## src/rtl/mips_ctrl_pkg.sv

```systemverilog
// Shared encodings for the multicycle MIPS control path: FSM states, opcode and
// funct fields, ALU control codes and the main-FSM-to-ALU-decoder operation selects.
package mips_ctrl_pkg;

  typedef enum logic [3:0] {
    S_FETCH    = 4'd0,
    S_DECODE   = 4'd1,
    S_MEMADR   = 4'd2,
    S_MEMRD    = 4'd3,
    S_MEMWB    = 4'd4,
    S_MEMWR    = 4'd5,
    S_EXECUTE  = 4'd6,
    S_ALUWB    = 4'd7,
    S_BRANCH   = 4'd8,
    S_ADDIEXEC = 4'd9,
    S_ADDIWB   = 4'd10,
    S_JUMP     = 4'd11
  } state_t;

  localparam logic [5:0] OP_RTYPE = 6'b000000;
  localparam logic [5:0] OP_LW    = 6'b100011;
  localparam logic [5:0] OP_SW    = 6'b101011;
  localparam logic [5:0] OP_BEQ   = 6'b000100;
  localparam logic [5:0] OP_ADDI  = 6'b001000;
  localparam logic [5:0] OP_J     = 6'b000010;

  localparam logic [5:0] FN_ADD = 6'b100000;
  localparam logic [5:0] FN_SUB = 6'b100010;
  localparam logic [5:0] FN_AND = 6'b100100;
  localparam logic [5:0] FN_OR  = 6'b100101;
  localparam logic [5:0] FN_SLT = 6'b101010;

  localparam logic [2:0] ALU_ADD = 3'b010;
  localparam logic [2:0] ALU_SUB = 3'b110;
  localparam logic [2:0] ALU_AND = 3'b000;
  localparam logic [2:0] ALU_OR  = 3'b001;
  localparam logic [2:0] ALU_SLT = 3'b111;

  localparam logic [1:0] ALUOP_ADD   = 2'b00;
  localparam logic [1:0] ALUOP_SUB   = 2'b01;
  localparam logic [1:0] ALUOP_FUNCT = 2'b10;

  function automatic logic funct_supported(input logic [5:0] f);
    return (f == FN_ADD) || (f == FN_SUB) || (f == FN_AND) ||
           (f == FN_OR)  || (f == FN_SLT);
  endfunction

  // Final state of every supported instruction; leaving one for FETCH retires it.
  function automatic logic retires(input state_t s);
    return (s == S_MEMWB) || (s == S_MEMWR) || (s == S_ALUWB) ||
           (s == S_BRANCH) || (s == S_ADDIWB) || (s == S_JUMP);
  endfunction

endpackage

```

## src/rtl/multicycle_controller_alu_decoder.sv

```systemverilog
// ALU control decode: the main FSM picks add, sub or funct-driven operation and
// this block turns that plus the funct field into the 3-bit ALU code.
module alu_decoder
  import mips_ctrl_pkg::*;
(
  input  logic [1:0] aluOp,
  input  logic [5:0] funct,
  output logic [2:0] aluControl
);

  always_comb begin
    aluControl = ALU_ADD;
    case (aluOp)
      ALUOP_SUB: aluControl = ALU_SUB;
      ALUOP_FUNCT: begin
        case (funct)
          FN_ADD:  aluControl = ALU_ADD;
          FN_SUB:  aluControl = ALU_SUB;
          FN_AND:  aluControl = ALU_AND;
          FN_OR:   aluControl = ALU_OR;
          FN_SLT:  aluControl = ALU_SLT;
          default: aluControl = ALU_ADD;
        endcase
      end
      default: aluControl = ALU_ADD;
    endcase
  end

endmodule

```

## src/rtl/multicycle_controller.sv

```systemverilog
// Moore control FSM for the multicycle MIPS datapath (lw, sw, R-type, beq, addi, j)
// with a retired-instruction counter.
module multicycle_controller
  import mips_ctrl_pkg::*;
#(
  parameter int CNTW = 32
) (
  input  logic            clk,
  input  logic            reset,
  input  logic [5:0]      op,
  input  logic [5:0]      funct,
  input  logic            zero,
  input  logic            memReady,
  output logic            pcEn,
  output logic            irWrite,
  output logic            memWrite,
  output logic            regWrite,
  output logic            iord,
  output logic            aluSrcA,
  output logic [1:0]      aluSrcB,
  output logic            regDst,
  output logic            memtoReg,
  output logic [1:0]      pcSrc,
  output logic [2:0]      aluControl,
  output logic [3:0]      state,
  output logic [CNTW-1:0] instrCount
);

  state_t          state_q, state_d;
  logic [CNTW-1:0] cnt_q, cnt_d;
  logic            pc_write;
  logic            branch;
  logic [1:0]      alu_op;

  always_ff @(posedge clk or posedge reset) begin
    if (reset) begin
      state_q <= S_FETCH;
      cnt_q   <= '0;
    end else begin
      state_q <= state_d;
      cnt_q   <= cnt_d;
    end
  end

  always_comb begin
    state_d = S_FETCH;
    case (state_q)
      S_FETCH:    state_d = memReady ? S_DECODE : S_FETCH;
      S_DECODE: begin
        case (op)
          OP_LW, OP_SW: state_d = S_MEMADR;
          OP_RTYPE:     state_d = funct_supported(funct) ? S_EXECUTE : S_FETCH;
          OP_BEQ:       state_d = S_BRANCH;
          OP_ADDI:      state_d = S_ADDIEXEC;
          OP_J:         state_d = S_JUMP;
          default:      state_d = S_FETCH;
        endcase
      end
      S_MEMADR:   state_d = (op == OP_LW) ? S_MEMRD : S_MEMWR;
      S_MEMRD:    state_d = memReady ? S_MEMWB : S_MEMRD;
      S_MEMWB:    state_d = S_FETCH;
      S_MEMWR:    state_d = memReady ? S_FETCH : S_MEMWR;
      S_EXECUTE:  state_d = S_ALUWB;
      S_ALUWB:    state_d = S_FETCH;
      S_BRANCH:   state_d = S_FETCH;
      S_ADDIEXEC: state_d = S_ADDIWB;
      S_ADDIWB:   state_d = S_FETCH;
      S_JUMP:     state_d = S_FETCH;
      default:    state_d = S_FETCH;
    endcase
  end

  // Illegal-op aborts from DECODE and recovery from unused codes do not count.
  always_comb begin
    cnt_d = cnt_q;
    if (retires(state_q) && (state_d == S_FETCH)) begin
      cnt_d = cnt_q + CNTW'(1);
    end
  end

  always_comb begin
    pc_write = 1'b0;
    branch   = 1'b0;
    irWrite  = 1'b0;
    memWrite = 1'b0;
    regWrite = 1'b0;
    iord     = 1'b0;
    aluSrcA  = 1'b0;
    aluSrcB  = 2'b00;
    regDst   = 1'b0;
    memtoReg = 1'b0;
    pcSrc    = 2'b00;
    alu_op   = ALUOP_ADD;
    case (state_q)
      S_FETCH: begin
        aluSrcB  = 2'b01;
        irWrite  = memReady;
        pc_write = memReady;
      end
      S_DECODE: aluSrcB = 2'b11;
      S_MEMADR, S_ADDIEXEC: begin
        aluSrcA = 1'b1;
        aluSrcB = 2'b10;
      end
      S_MEMRD: iord = 1'b1;
      S_MEMWB: begin
        memtoReg = 1'b1;
        regWrite = 1'b1;
      end
      S_MEMWR: begin
        iord     = 1'b1;
        memWrite = 1'b1;
      end
      S_EXECUTE: begin
        aluSrcA = 1'b1;
        alu_op  = ALUOP_FUNCT;
      end
      S_ALUWB: begin
        regDst   = 1'b1;
        regWrite = 1'b1;
      end
      S_BRANCH: begin
        aluSrcA = 1'b1;
        alu_op  = ALUOP_SUB;
        pcSrc   = 2'b01;
        branch  = 1'b1;
      end
      S_ADDIWB: regWrite = 1'b1;
      S_JUMP: begin
        pcSrc    = 2'b10;
        pc_write = 1'b1;
      end
      default: ;
    endcase
  end

  alu_decoder u_alu_decoder (
    .aluOp      (alu_op),
    .funct      (funct),
    .aluControl (aluControl)
  );

  assign pcEn       = pc_write | (branch & zero);
  assign state      = state_q;
  assign instrCount = cnt_q;

endmodule

```

## config.mk

```make
export PLATFORM = asap7
export DESIGN_NAME = multicycle_controller
export DESIGN_NICKNAME = d
export VERILOG_FILES = /design/src/rtl/mips_ctrl_pkg.sv /design/src/rtl/multicycle_controller_alu_decoder.sv /design/src/rtl/multicycle_controller.sv
export SDC_FILE = /design/constraint.sdc
export NUM_CORES = 1
export LEC_CHECK = 0
export BUFFER_PORTS_ARGS = -buffer_cell BUFx2_ASAP7_75t_R
export CAP_MARGIN = 5
export CORE_UTILIZATION = 55
export CORNER = TC
export DETAILED_ROUTE_END_ITERATION = 10
export HOLD_SLACK_MARGIN = 3.0
export PLACE_DENSITY = 0.85
export SLEW_MARGIN = 20
export SYNTH_ARGS = -nofsm -noshare
export SYNTH_HDL_FRONTEND = slang
export SYNTH_SLANG_ARGS = --single-unit
export TNS_END_PERCENT = 10
```

## constraint.sdc

```tcl
# times in ps, capacitances in fF
create_clock -name clk -period 710 [get_ports clk]
set_clock_uncertainty 10 [all_clocks]
set_input_delay 35.5 -clock clk [delete_from_list [all_inputs] [get_ports clk]]
set_output_delay 35.5 -clock clk [all_outputs]
set_load 0.5 [all_outputs]
```

# == Yosys cells after proc, flatten, opt, wreduce, memory -nomap -nowiden ==
# Cells that the tools add are included.
# totals
reg_bits,36
out_inout_bits,51
word_cells,67
# classes
n_addsub,1
n_eq_ne,23
muxes,21
bitwise,2
reduce_logical,18
# ops
operator,count
6-bit equality test (second input constant),7
32-bit by 1-bit adder with 32-bit output (second input constant),1
4-bit case mux with 7 select lines,1
4-bit case mux with 5 select lines,1
4-bit by 3-bit equality test with 1-bit output (second input constant),4
4-bit equality test (second input constant),4
3-bit two-way mux,4
3-bit case mux with 4 select lines,1
1-bit logical OR,9
1-bit two-way mux,9
4-bit by 2-bit equality test with 1-bit output (second input constant),2
4-bit logical NOT,2
2-bit case mux with 2 select lines,2
6-bit by 2-bit equality test with 1-bit output (second input constant),1
6-bit by 3-bit equality test with 1-bit output (second input constant),1
6-bit by 4-bit equality test with 1-bit output (second input constant),1
6-bit logical NOT,1
2-bit case mux with 3 select lines,1
3-bit case mux with 2 select lines,1
2-bit OR reduction,3
4-bit by 1-bit equality test with 1-bit output (second input constant),1
4-bit OR reduction,1
3-bit OR reduction,1
2-bit by 1-bit equality test with 1-bit output (second input constant),1
other kinds (5),5

# == Logic depth before layout (Yosys ltp) ==
# Gate-level depths: netlist of run 1.
# depth
ltp_word,10
depth_mapped,6
mapped_depth_nobuf,5

# == Cells and area by module ==
# A second synthesis of run 1 with hierarchy kept.
# hier_totals
cells_unflattened,251
area_unflattened_um2,33.811
# modules_own_cells
mod,n_inst,cells_per_inst,area_per_inst_um2,seq_area_each_um2
multicycle_controller,1,236,32.674,13.647
alu_decoder,1,15,1.137,0.000

# == Least setup slack after synthesis of run 1 ==
# Ideal clock, no wire load.
# synth_path
path_type,register to register
from,"register cnt_q[1], in the netlist instrCount[1]"
to,"register cnt_q[25], in the netlist instrCount[25]"
setup_ps,24.5
t_arrival_ps,300.4
slack_ps,375.0
path_stages_with_launch,6
n_path_buf,0
period_less_slack_ps,335.0
cell_sequence,DFFASRHQNx1 -> OR4x2 -> OR4x2 -> OR3x2 -> OR5x1 -> XNOR2x1
# synth_between
elab_chain_cells,1
# synth_rtl
element,line_no,text
start: declaration,multicycle_controller.sv:30,"logic [CNTW-1:0] cnt_q, cnt_d;"
start signal: assignment,multicycle_controller.sv:41,cnt_q <= cnt_d;
32-bit by 1-bit adder with 32-bit output,multicycle_controller.sv:77,cnt_d = cnt_q + CNTW'(1);
# No other way between the ends.
# A chain may end at the register's enable or synchronous reset.

# == Worst setup path in the final report of run 1 ==
# layout_path
from,"register state_q[0], in the netlist state[0]"
to,"register cnt_q[7], in the netlist instrCount[7]"
# layout_between
elab_chain_cells,7
# layout_rtl
element,line_no,text
start: declaration,multicycle_controller.sv:29,"state_t state_q, state_d;"
start signal: assignment,multicycle_controller.sv:40,state_q <= state_d;
"parallel branches: the longest is 6 deep, another holds 4-bit case mux with 7 select lines",n/a,
1-bit logical AND *,multicycle_controller.sv:76,if (retires(state_q) && (state_d == S_FETCH)) begin
# Mark *: on every way between the ends.

==> impl_results.md, run 1 <==
- PortBufs: 66
- Worst slew margin: 26.5%
- Arrival time worst endpoint: between 400 and 500 ps
- Worst Hold Class: input pin to asynchronous set/reset pin
- PD cells: ~3000 nW/µm²
- CTS tree: built
- Chip width: approximately 9.7 µm
- CTS Buf Count: 5
- Design Power: around 120 µW
- Area grow syn2layout: 26.5%
- Post-CTS Setup Inserts: 0
- Worst-margin pin slew: between 200 and 250 ps
- Vias in the first global route: around 2,400
- Inserted Diodes: 0
- Fillcell total: 308
- CORE AREA: ~58 µm²
- Proportion of layout cells with a drive suffix above 1: 39.3%
- Minimum clock period: roughly 430 ps
- Clock Latency Late Sink: 54 ps
- Highest routed layer: M5
- Dpl cells: 386
- Hold slack: -0.588 ps
- Vias: 2,562
- Largest area contributor in the netlist: DFFASRHQNx1
- Largest net degree at the start of global routing: 37
- Most common flop cell mapped by yosys: DFFASRHQNx1
- Core Rows: 28
- Worst slack at placement: 289 ps
- TritonRoute pass-1 iters: 4
- CP peak stage delay: ~110 ps
- FF+latch count, synth: 36
- Average cell area after synthesis: around 0.14 µm²
- DRT M2 WL: 218 µm
- Post-route ant nets: 0
- Worst vdd ir: 0.978 mV
- Chip height: between 9 and 10 µm
- DR WL M3: 314 µm
- M4 Wirelength: 68 µm
- Top-count cell post-synth: INVx1
- Synth warn: 1
- Layout Nets: approximately 360
- Failing checks: negative hold slack
- Setup CP Type: register to register
- Die area: 94.1 µm²
- Final Wtd Congestion: ~0.53
- Maximum clock rate: about 2300 MHz
- Most frequent cells after synthesis: INVx1 (46), DFFASRHQNx1 (36), XNOR2x2 (21)
- Max-cap violations: 0
- Post-placement cell area: approximately 40 µm²
- Mapped Cells: around 240
- Max-slew violations: 0
- Final period util: just over 60%
- CP max stage cell: DFFASRHQNx1
- Clock root buffer master: BUFx2
- Register area share after synthesis: 41.9%
- Hold Vio Cnt, Final: 1
- WL/cell: 1.58 µm
- Initial Utilization: between 50% and 60%
- Post-synth top area share: a little over two fifths
- GRT Util Overall: 8.13%
- Cell Chain, Critical Path: INVx1, OA211x2, OAI21x1, OR5x1, XNOR2x2
- Final setup fails: 0
- H-Tree Depth: 2
- Status: finished with violations
- Netlist cell types: 28
- Gr ovfl total: 0
- Async S/R FF share, synth: 100%
- Unrepaired setup endpoints after global routing: false
- CP Launch Type: register
- Cell area after synthesis: between 30 and 40 µm²
- Layout Cell Area excl Fill: 41.2 µm²
- Residual DRC: 0
- Worst-path maximum fanout: 32
- Clock slew at the register clock pins of the worst setup and hold paths: 37 ps
- CTS Sinks: 36
- Static leakage: between 30 and 40 nW
- Clock tree buffer depth: 2
- Routed wire length: 628 µm
- Worst EP required: 739 ps
- Final WS setup: ~280 ps
- Post-DR vias/cell: 6.45
- Synth top area cells: DFFASRHQNx1 (42%), XNOR2x2 (10%), INVx1 (6.2%)
- Initial drt markers: roughly 120
- First-pass GRT wire length: around 1000 µm
- I/O pin count: 67
- Fin cells: between 300 and 400
- Setup TNS: 0 ps
- Critical Path Sink Type: register
- Hpwl dp: 478 µm
==> metrics by stage <==
stage	hold WS, ps	utilization, %
after floorplan	41.4	-
after global placement	55.8	69.3
after detailed placement	56.0	69.3
after CTS	3.60	71.2
after global routing	4.21	71.2
final	-0.588	71.2
==> power breakdown <==
| group | internal (mW) | switching (mW) | total, mW | leakage (nW) |
|---|---|---|---|---|
| Combinational | 0.0158 | 0.0147 | 0.0305 | 27.3 |
| Sequential | 0.0431 | 0.00638 | 0.0495 | 5.48 |
| Clock | 0.0198 | 0.0213 | 0.0412 | 1.08 |
| Total | 0.0787 | 0.0424 | 0.121 | 33.9 |
==> registers in the layout (all words and copies together), names as in the netlist <==
register / cells
instrCount: 32
state: 4
==> path summary, 6_finish.rpt <==
| kind | slack [ps] | endpoint | depth (start not counted) | startpoint |
|---|---|---|---|---|
| worst min register to register | 53 | instrCount[31]$_DFFE_PP0P_ | 2 | instrCount[31]$_DFFE_PP0P_ |
| worst max-delay path | 277 | instrCount[7]$_DFFE_PP0P_ | 5 | state[0]$_DFF_PP0_ |
| worst max register to register | 277 | instrCount[7]$_DFFE_PP0P_ | 5 | state[0]$_DFF_PP0_ |
| min in group clk | 14 | state[2]$_DFF_PP0_ | 4 | funct[4] |
| max in group asynchronous | 653 | instrCount[11]$_DFFE_PP0P_ | 3 | reset |
| worst min-delay path | -0.6 | instrCount[21]$_DFFE_PP0P_ | 3 | reset |
==> cells in the final DEF, fill, tap and decap left out, types with 5 or more instances in the layout <==
cell type,instances
BUFx2,74
INVx1,46
DFFASRHQNx1,36
TIEHIx1,36
XNOR2x2,21
OR3x1,16
OR4x1,14
AND2x2,13
OR5x1,13
NOR2x1,8
AND3x1,7
OR4x2,6
XNOR2x1,6
AO21x1,6
OA211x2,5
OAI21x1,5
OA21x2,5
==> cells by family after synthesis <==
group           Yosys count  synth area share, %
simple gates             88                 26.3
buf+inv                  53                 7.74
compound gates           30                 10.4
xor+xnor                 27                 13.6
other cells               1                0.134
flops                    36                 41.9
==> metal layers <==
layer / global-route usage, % / vias to the layer above
M5: 2.59 / 0
M6: 0 / 0
M1: - / 974
M4: 2.83 / 47
M7: 0 / -
M3: 16.3 / 193
M2: 18.1 / 1348
==> layout make-up <==
type	instances	area, µm²	area share [%]
tie cells	36	1.57	3.82
clock buffers	7	0.773	1.87
repair buffers	70	5.12	12.4
clock inverters	1	0.102	0.247
flip-flops and latches	36	13.6	33.1
inverters	46	2.01	4.88
well taps	56	1.63	3.96
multi-input cells	145	16.4	39.7
==> timing repair <==
action,in CTS,in global routing
endpoints found under the setup margin,0,0
resized for setup,0,0
hold endpoints to repair,1,0
hold buffers,3,0
==> critical path: cells and delay by family (launching register included) <==
kind	cells	cell delay [ps]
simple gates	1	58
xor+xnor	1	25
buf+inv	1	56
flops	1	109
compound gates	2	146
Power figures use the tool's default switching activity.
==> inputs of run 2 (changes only) <==
ABC_AREA = 1   (was unset)
PLACE_DENSITY = 0.83   (was 0.85)
clock period = 406 ps   (was 710 ps; I/O delays follow)
==> impl_results.md, run 2 <==
- Final cell utilization of the core: 69.3% (was 71.2%)
- Largest area contributor in the netlist: DFFASRHQNx1 (unchanged)
- Critical R2R Capture: instrCount[13]$_DFFE_PP0P_ (was instrCount[7]$_DFFE_PP0P_)
- Hpwl dp: 639 µm (was 478 µm)
- Maximum clock rate: 2840 MHz (was 2310 MHz)
- Hold Path Sink: state[1]$_DFF_PP0_
- Post-route ant nets: 0 (unchanged)
- TritonRoute pass-1 iters: 3 (was 4)
- Gr ovfl total: 0 (unchanged)
- Vias: 2,905 (was 2,562)
- Worst-margin pin slew: 112 ps (was 235 ps)
- Worst Hold Class: input pin to register (was input pin to asynchronous set/reset pin)
- Worst reg-to-reg path cell count: 8 (was 5)
- Worst R2R Setup Slack: 53 ps (was 277 ps)
- RR Startpoint: state[1]$_DFF_PP0_ (was state[0]$_DFF_PP0_)
- I/O pin count: 67 (unchanged)
- Layout Nets: 439 (was 356)
- FF+latch count, synth: 36 (unchanged)
- Worst slew margin: 65.0% (was 26.5%)
- Minimum clock period: 353 ps (was 433 ps)
- Clock Latency Late Sink: 54 ps (about the same)
- Most frequent cells in the layout: BUFx2 (76), INVx1 (55), NAND2x1 (39) (was BUFx2 (74), INVx1 (46), DFFASRHQNx1 (36), TIEHIx1 (36), XNOR2x2 (21))
- H-Tree Depth: 2 (unchanged)
- Vias in the first global route: 2,849 (was 2,422)
- Commonest non-fill, non-tap cell in the layout: BUFx2 (unchanged)
- Number of flip-flops under the largest register name: 32 (unchanged)
- Most frequent cells after synthesis: INVx1 (55), NAND2x1 (39), NOR2x1 (38) (was INVx1 (46), DFFASRHQNx1 (36), XNOR2x2 (21))
- Chip width: 10.7 µm (was 9.70 µm)
- Critical Path Sink Type: register (unchanged)
- GRT Util Overall: 8.82% (was 8.13%)
- Arrival time worst endpoint: 380 ps (was 462 ps)
- Hold wc startpoint: op[0]
- Residual DRC: 0 (unchanged)
- M4 Wirelength: 76 µm (was 68 µm)
- Max-slew violations: 0 (unchanged)
- Clock slew at the register clock pins of the worst setup and hold paths: 34 ps (was 37 ps)
- Hold Vio Cnt, Final: 0 (was 1)
- First-pass GRT wire length: 1300 µm (was 1040 µm)
- Multi-input logic area: 23.9 µm² (was 16.4 µm²)
- Synth warn: 1 (unchanged)
- Initial Utilization: 57.3% (was 56.2%)
- Final Wtd Congestion: 0.536 (was 0.528)
- Top-count cell post-synth: INVx1 (unchanged)
- Unrepaired setup endpoints after global routing: false (unchanged)
- Final period util: 86.9% (was 60.9%)
- Register area: 13.6 µm² (unchanged)
- Hold slack: 4.58 ps (was -0.588 ps)
- WL/cell: 1.60 µm (was 1.58 µm)
- Design Power: 268 µW (was 121 µW)
- Largest net degree at the start of global routing: 37 (unchanged)
- Fillcell total: 414 (was 308)
- Status: complete, no violations (was finished with violations)
- Netlist cell types: 31 (was 28)
- Clock root buffer master: BUFx2 (unchanged)
- Hold Crit Depth: 5
- Post-DR vias/cell: 5.98 (was 6.45)
- Static leakage: 40.9 nW (was 33.9 nW)
- CP Launch Type: register (unchanged)
- Clock tree buffer depth: 2 (unchanged)
- Proportion of layout cells with a drive suffix above 1: 32.8% (was 39.3%)
- PortBufs: 66 (unchanged)
- CTS Sinks: 36 (unchanged)
- Routed wire length: 776 µm (was 628 µm)
- Final setup fails: 0 (unchanged)
- Average cell area after synthesis: 0.132 µm² (was 0.139 µm²)
- Initial drt markers: 61 (was 119)
- Most common flop cell mapped by yosys: DFFASRHQNx1 (unchanged)
- CORE AREA: 72.3 µm² (was 58.0 µm²)
- Setup TNS: 0 ps (unchanged)
- Cell area after synthesis: 41.4 µm² (was 32.6 µm²)
- CTS tree: built (unchanged)
- Core Rows: 31 (was 28)
- Async S/R FF share, synth: 100% (unchanged)
- Max-cap violations: 0 (unchanged)
- Mapped Cells: 314 (was 235)
- Area grow syn2layout: 21.0% (was 26.5%)
- Synth top area cells: DFFASRHQNx1 (33%), NAND2x1 (8.2%), NOR2x1 (8.0%) (was DFFASRHQNx1 (42%), XNOR2x2 (10%), INVx1 (6.2%))
- PD cells: 5350 nW/µm² (was 2940 nW/µm²)
- Setup CP Type: register to register (unchanged)
- Die area: 114 µm² (was 94.1 µm²)
- Worst vdd ir: 1.81 mV (was 0.978 mV)
- CTS Buf Count: 5 (unchanged)
- Post-synth top area share: 32.9% (was 41.9%)
- Chip height: 10.7 µm (was 9.70 µm)
- Inserted Diodes: 0 (unchanged)
- Register area share after synthesis: 32.9% (was 41.9%)
- Worst EP required: 433 ps (was 739 ps)
- Worst-path maximum fanout: 19 (was 32)
- DR WL M3: 406 µm (was 314 µm)
- DRT M2 WL: 264 µm (was 218 µm)
## run 2: cell families (layout without fill, tap and decap cells)
logic type             Yosys count  in the layout  synth area share [%]
other                            1             36                 0.106
flip-flops                      36             36                  32.9
AND/OR/NAND/NOR                150            150                  38.9
AO/OA/AOI/OAI                   38             38                  10.0
XOR/XNOR                        22             22                  8.76
buffers and inverters           67            142                  9.29
## run 2: report_power, final
part | total (mW) | internal, mW | switching, mW
logic | 0.0872 | 0.0370 | 0.0502
clock network | 0.0770 | 0.0413 | 0.0357
registers | 0.104 | 0.0891 | 0.0150
total | 0.268 | 0.167 | 0.101
## run 2: worst max-delay path, cell delays in order (launching register included)
cell	delay [ps]
DFFASRHQNx1	102
INVx4	25
NAND3x1	30
OAI21x1	24
AOI21x1	32
NAND3x2	27
BUFx6f	37
NOR2x2	17
XOR2x1	22
## run 2: worst max-delay path by stage
stage                            start  cells past startpoint                          to  slack (ps)
floorplan           state[3]$_DFF_PP0_                      9  instrCount[23]$_DFFE_PP0P_          86
global placement    state[1]$_DFF_PP0_                      8  instrCount[23]$_DFFE_PP0P_          64
detailed placement  state[1]$_DFF_PP0_                      8  instrCount[23]$_DFFE_PP0P_          57
CTS                 state[1]$_DFF_PP0_                      8  instrCount[20]$_DFFE_PP0P_          51
global route        state[1]$_DFF_PP0_                      8  instrCount[20]$_DFFE_PP0P_          40
finish              state[1]$_DFF_PP0_                      8  instrCount[13]$_DFFE_PP0P_          53
## run 2: cell type report
class                   count  share of cell area [%]
clock buffers               8                    1.89
multi-input cells         210                    47.7
well taps                  62                    3.61
flip-flops and latches     36                    27.2
inverters                  61                    5.70
repair buffers             73                    10.8
tie cells                  36                    3.14
## run 2: routing by layer
layer | vias up | track usage (%) | part of all wire, %
M1 | 1134 | - | -
M2 | 1571 | 17.5 | 34
M3 | 160 | 19.1 | 52
M4 | 40 | 3.68 | 9.8
M5 | 0 | 2.55 | 3.7
M6 | 0 | 0 | 0
M7 | - | 0 | 0
## run 2: through the flow
step	instances	instance area (µm²)	setup WS, ps
2_1_floorplan	349	43.0	85.7
3_3_place_gp	473	48.8	64.1
3_5_place_dp	473	48.8	56.8
4_1_cts	485	50.1	51.3
5_1_grt	486	50.1	40.4
6_report	486	50.1	53.3
## run 2: repair_timing
| action | in CTS | in global routing |
|---|---|---|
| resized for setup | 0 | 0 |
| hold buffers | 4 | 1 |
| setup endpoints to repair | 0 | 0 |
| endpoints found under the hold margin | 38 | 1 |
| setup buffers | 0 | 0 |
==> inputs of run 3 (changes only) <==
PLACE_DENSITY = 0.82   (was 0.83)
SYNTH_HIERARCHICAL = 1   (was unset)
SYNTH_MINIMUM_KEEP_SIZE = 0   (was unset)
==> impl_results.md, run 3 <==
- Post-synth top area share: 29.1% (was 32.9%)
- Worst-path maximum fanout: 8 (was 19)
- PortBufs: 66 (unchanged)
- Inserted Diodes: 0 (unchanged)
- Post-DR vias/cell: 5.99 (was 5.98)
- Max-slew violations: 0 (unchanged)
- Final cell utilization of the core: 68.1% (was 69.3%)
- FF+latch count, synth: 36 (unchanged)
- Clock root buffer master: BUFx2 (unchanged)
- Fin cells: 564 (was 486)
- Cell area after synthesis: 46.9 µm² (was 41.4 µm²)
- Minimum clock period: 353 ps (about the same)
- Final setup fails: 0 (unchanged)
- I/O pin count: 67 (unchanged)
- Vias in the first global route: 3,321 (was 2,849)
- Maximum clock rate: 2830 MHz (was 2840 MHz)
- Fillcell total: 469 (was 414)
- Post-route ant nets: 0 (unchanged)
- CTS tree: built (unchanged)
- Final period util: 87.0% (was 86.9%)
- Largest net degree at the start of global routing: 40 (was 37)
- CORE AREA: 81.8 µm² (was 72.3 µm²)
- Final WS setup: 52.7 ps (was 53.3 ps)
- PD cells: 3920 nW/µm² (was 5350 nW/µm²)
- Layout Cell Area excl Fill: 55.7 µm² (was 50.1 µm²)
- Initial Utilization: 57.3% (about the same)
- Area grow syn2layout: 18.9% (was 21.0%)
- Hold Vio Cnt, Final: 0 (unchanged)
- Async S/R FF share, synth: 100% (unchanged)
- Worst-margin pin slew: 194 ps (was 112 ps)
- Setup CP Type: register to output port (was register to register)
- Post-CTS Setup Inserts: 0 (unchanged)
- Most frequent cells after synthesis: NAND2x1 (87), NOR2x1 (74), INVx1 (58) (was INVx1 (55), NAND2x1 (39), NOR2x1 (38))
- Number of flip-flops under the largest register name: 32 (unchanged)
- Worst slew margin: 39.3% (was 65.0%)
- Worst slack at placement: 65.8 ps (was 56.8 ps)
- Average cell area after synthesis: 0.120 µm² (was 0.132 µm²)
- Arrival time worst endpoint: 323 ps (was 380 ps)
- Worst Hold Class: input pin to register (unchanged)
- TritonRoute pass-1 iters: 4 (was 3)
- CTS Sinks: 36 (unchanged)
- First-pass GRT wire length: 1460 µm (was 1300 µm)
- CTS Buf Count: 5 (unchanged)
- Netlist cell types: 32 (was 31)
- Core Rows: 33 (was 31)
- Critical Path Sink Type: output port (was register)
- Top-count cell post-synth: NAND2x1 (was INVx1)
- CTS resizes: 0 (unchanged)
- Post-placement cell area: 54.6 µm² (was 48.8 µm²)
- CP Launch Type: register (unchanged)
- Max-cap violations: 0 (unchanged)
- Hold slack: 5.68 ps (was 4.58 ps)
- Final Wtd Congestion: 0.565 (was 0.536)
- Status: complete, no violations (unchanged)
- Worst EP required: 376 ps (was 433 ps)
- Routed wire length: 882 µm (was 776 µm)
- Worst vdd ir: 1.64 mV (was 1.81 mV)
- H-Tree Depth: 2 (unchanged)
- Vias: 3,376 (was 2,905)
- Chip width: 11.2 µm (was 10.7 µm)
- Initial drt markers: 58 (was 61)
- GRT Util Overall: 8.89% (was 8.82%)
- Residual DRC: 0 (unchanged)
- Setup TNS: 0 ps (unchanged)
- Unrepaired setup endpoints after global routing: false (unchanged)
- Register area share after synthesis: 29.1% (was 32.9%)
- Proportion of layout cells with a drive suffix above 1: 27.9% (was 32.8%)
- Static leakage: 44.6 nW (was 40.9 nW)
- Chip height: 11.2 µm (was 10.7 µm)
- Die area: 126 µm² (was 114 µm²)
- Dpl cells: 550 (was 473)
- Most frequent cells in the layout: NAND2x1 (87), BUFx2 (79), NOR2x1 (74) (was BUFx2 (76), INVx1 (55), NAND2x1 (39))
- Clock slew at the register clock pins of the worst setup and hold paths: 32 ps (was 34 ps)
- Design Power: 219 µW (was 268 µW)
- Gr ovfl total: 0 (unchanged)
- Clock tree buffer depth: 2 (unchanged)
- Layout Nets: 513 (was 439)
- Synth warn: 33 (was 1)
- Synth top area cells: DFFASRHQNx1 (29%), NAND2x1 (16%), NOR2x1 (14%) (was DFFASRHQNx1 (33%), NAND2x1 (8.2%), NOR2x1 (8.0%))
- WL/cell: 1.56 µm (was 1.60 µm)
- Clock Latency Late Sink: 53 ps (was 54 ps)
- Hpwl dp: 726 µm (was 639 µm)
- Largest area contributor in the netlist: DFFASRHQNx1 (unchanged)
- Mapped Cells: 389 (was 314)
- Commonest non-fill, non-tap cell in the layout: NAND2x1 (was BUFx2)
- Most common flop cell mapped by yosys: DFFASRHQNx1 (unchanged)
[run 3: power breakdown]
part	leakage, nW	switching [mW]	internal (mW)
clock network	0.716	0.0348	0.0255
logic	38.7	0.0439	0.0345
registers	5.16	0.00969	0.0701
[run 3: cell families (layout without fill, tap and decap cells)]
group	count (synthesis)	in the layout	synth area share (%)
flops	36	36	29.1
xor+xnor	31	31	10.6
other cells	1	36	0.0933
buf+inv	73	147	8.18
compound gates	49	49	12.2
simple gates	199	199	39.8
[run 3: worst paths after layout]
check / from / end / slack, ps / depth (start not counted)
max in group asynchronous: reset / state[0]$_DFF_PP0_ / 260 / 4
setup reg to reg: state[1]$_DFF_PP0_ / instrCount[0]$_DFFE_PP0P_ / 54 / 8
setup / recovery: state[2]$_DFF_PP0_ / aluControl[2] / 53 / 8
hold / removal: funct[4] / state[1]$_DFF_PP0_ / 6 / 5
hold reg to reg: instrCount[31]$_DFFE_PP0P_ / instrCount[31]$_DFFE_PP0P_ / 65 / 3
min in group asynchronous: reset / instrCount[0]$_DFFE_PP0P_ / 16 / 3
[run 3: area by class of cell]
type / count / area, µm² / share of cell area (%)
tie cells: 36 / 1.57 / 2.83
flip-flops and latches: 36 / 13.6 / 24.5
repair buffers: 75 / 5.63 / 10.1
well taps: 66 / 1.92 / 3.45
multi-input cells: 279 / 29.3 / 52.7
clock buffers: 8 / 0.685 / 1.23
inverters: 64 / 2.92 / 5.23
[run 3: routing by layer]
layer	track usage [%]	vias up	wire (µm)
M6	0	0	0
M5	2.21	0	32
M2	18.4	1827	314
M3	19.3	152	462
M1	-	1354	-
M7	0	-	0
M4	3.13	43	72
[run 3: timing repair]
action	4_1_cts	5_1_grt
hold buffers	6	0
hold endpoints to repair	14	0
endpoints found under the setup margin	0	0
[run 3: worst max-delay path: stages (launching register included)]
cell and delay (ps):
DFFASRHQNx1 78, INVx1 21, NOR2x1 33, AND3x1 41
INVx1 17, NAND2x1 23, NOR2x1 14, AO21x2 24
BUFx2 18
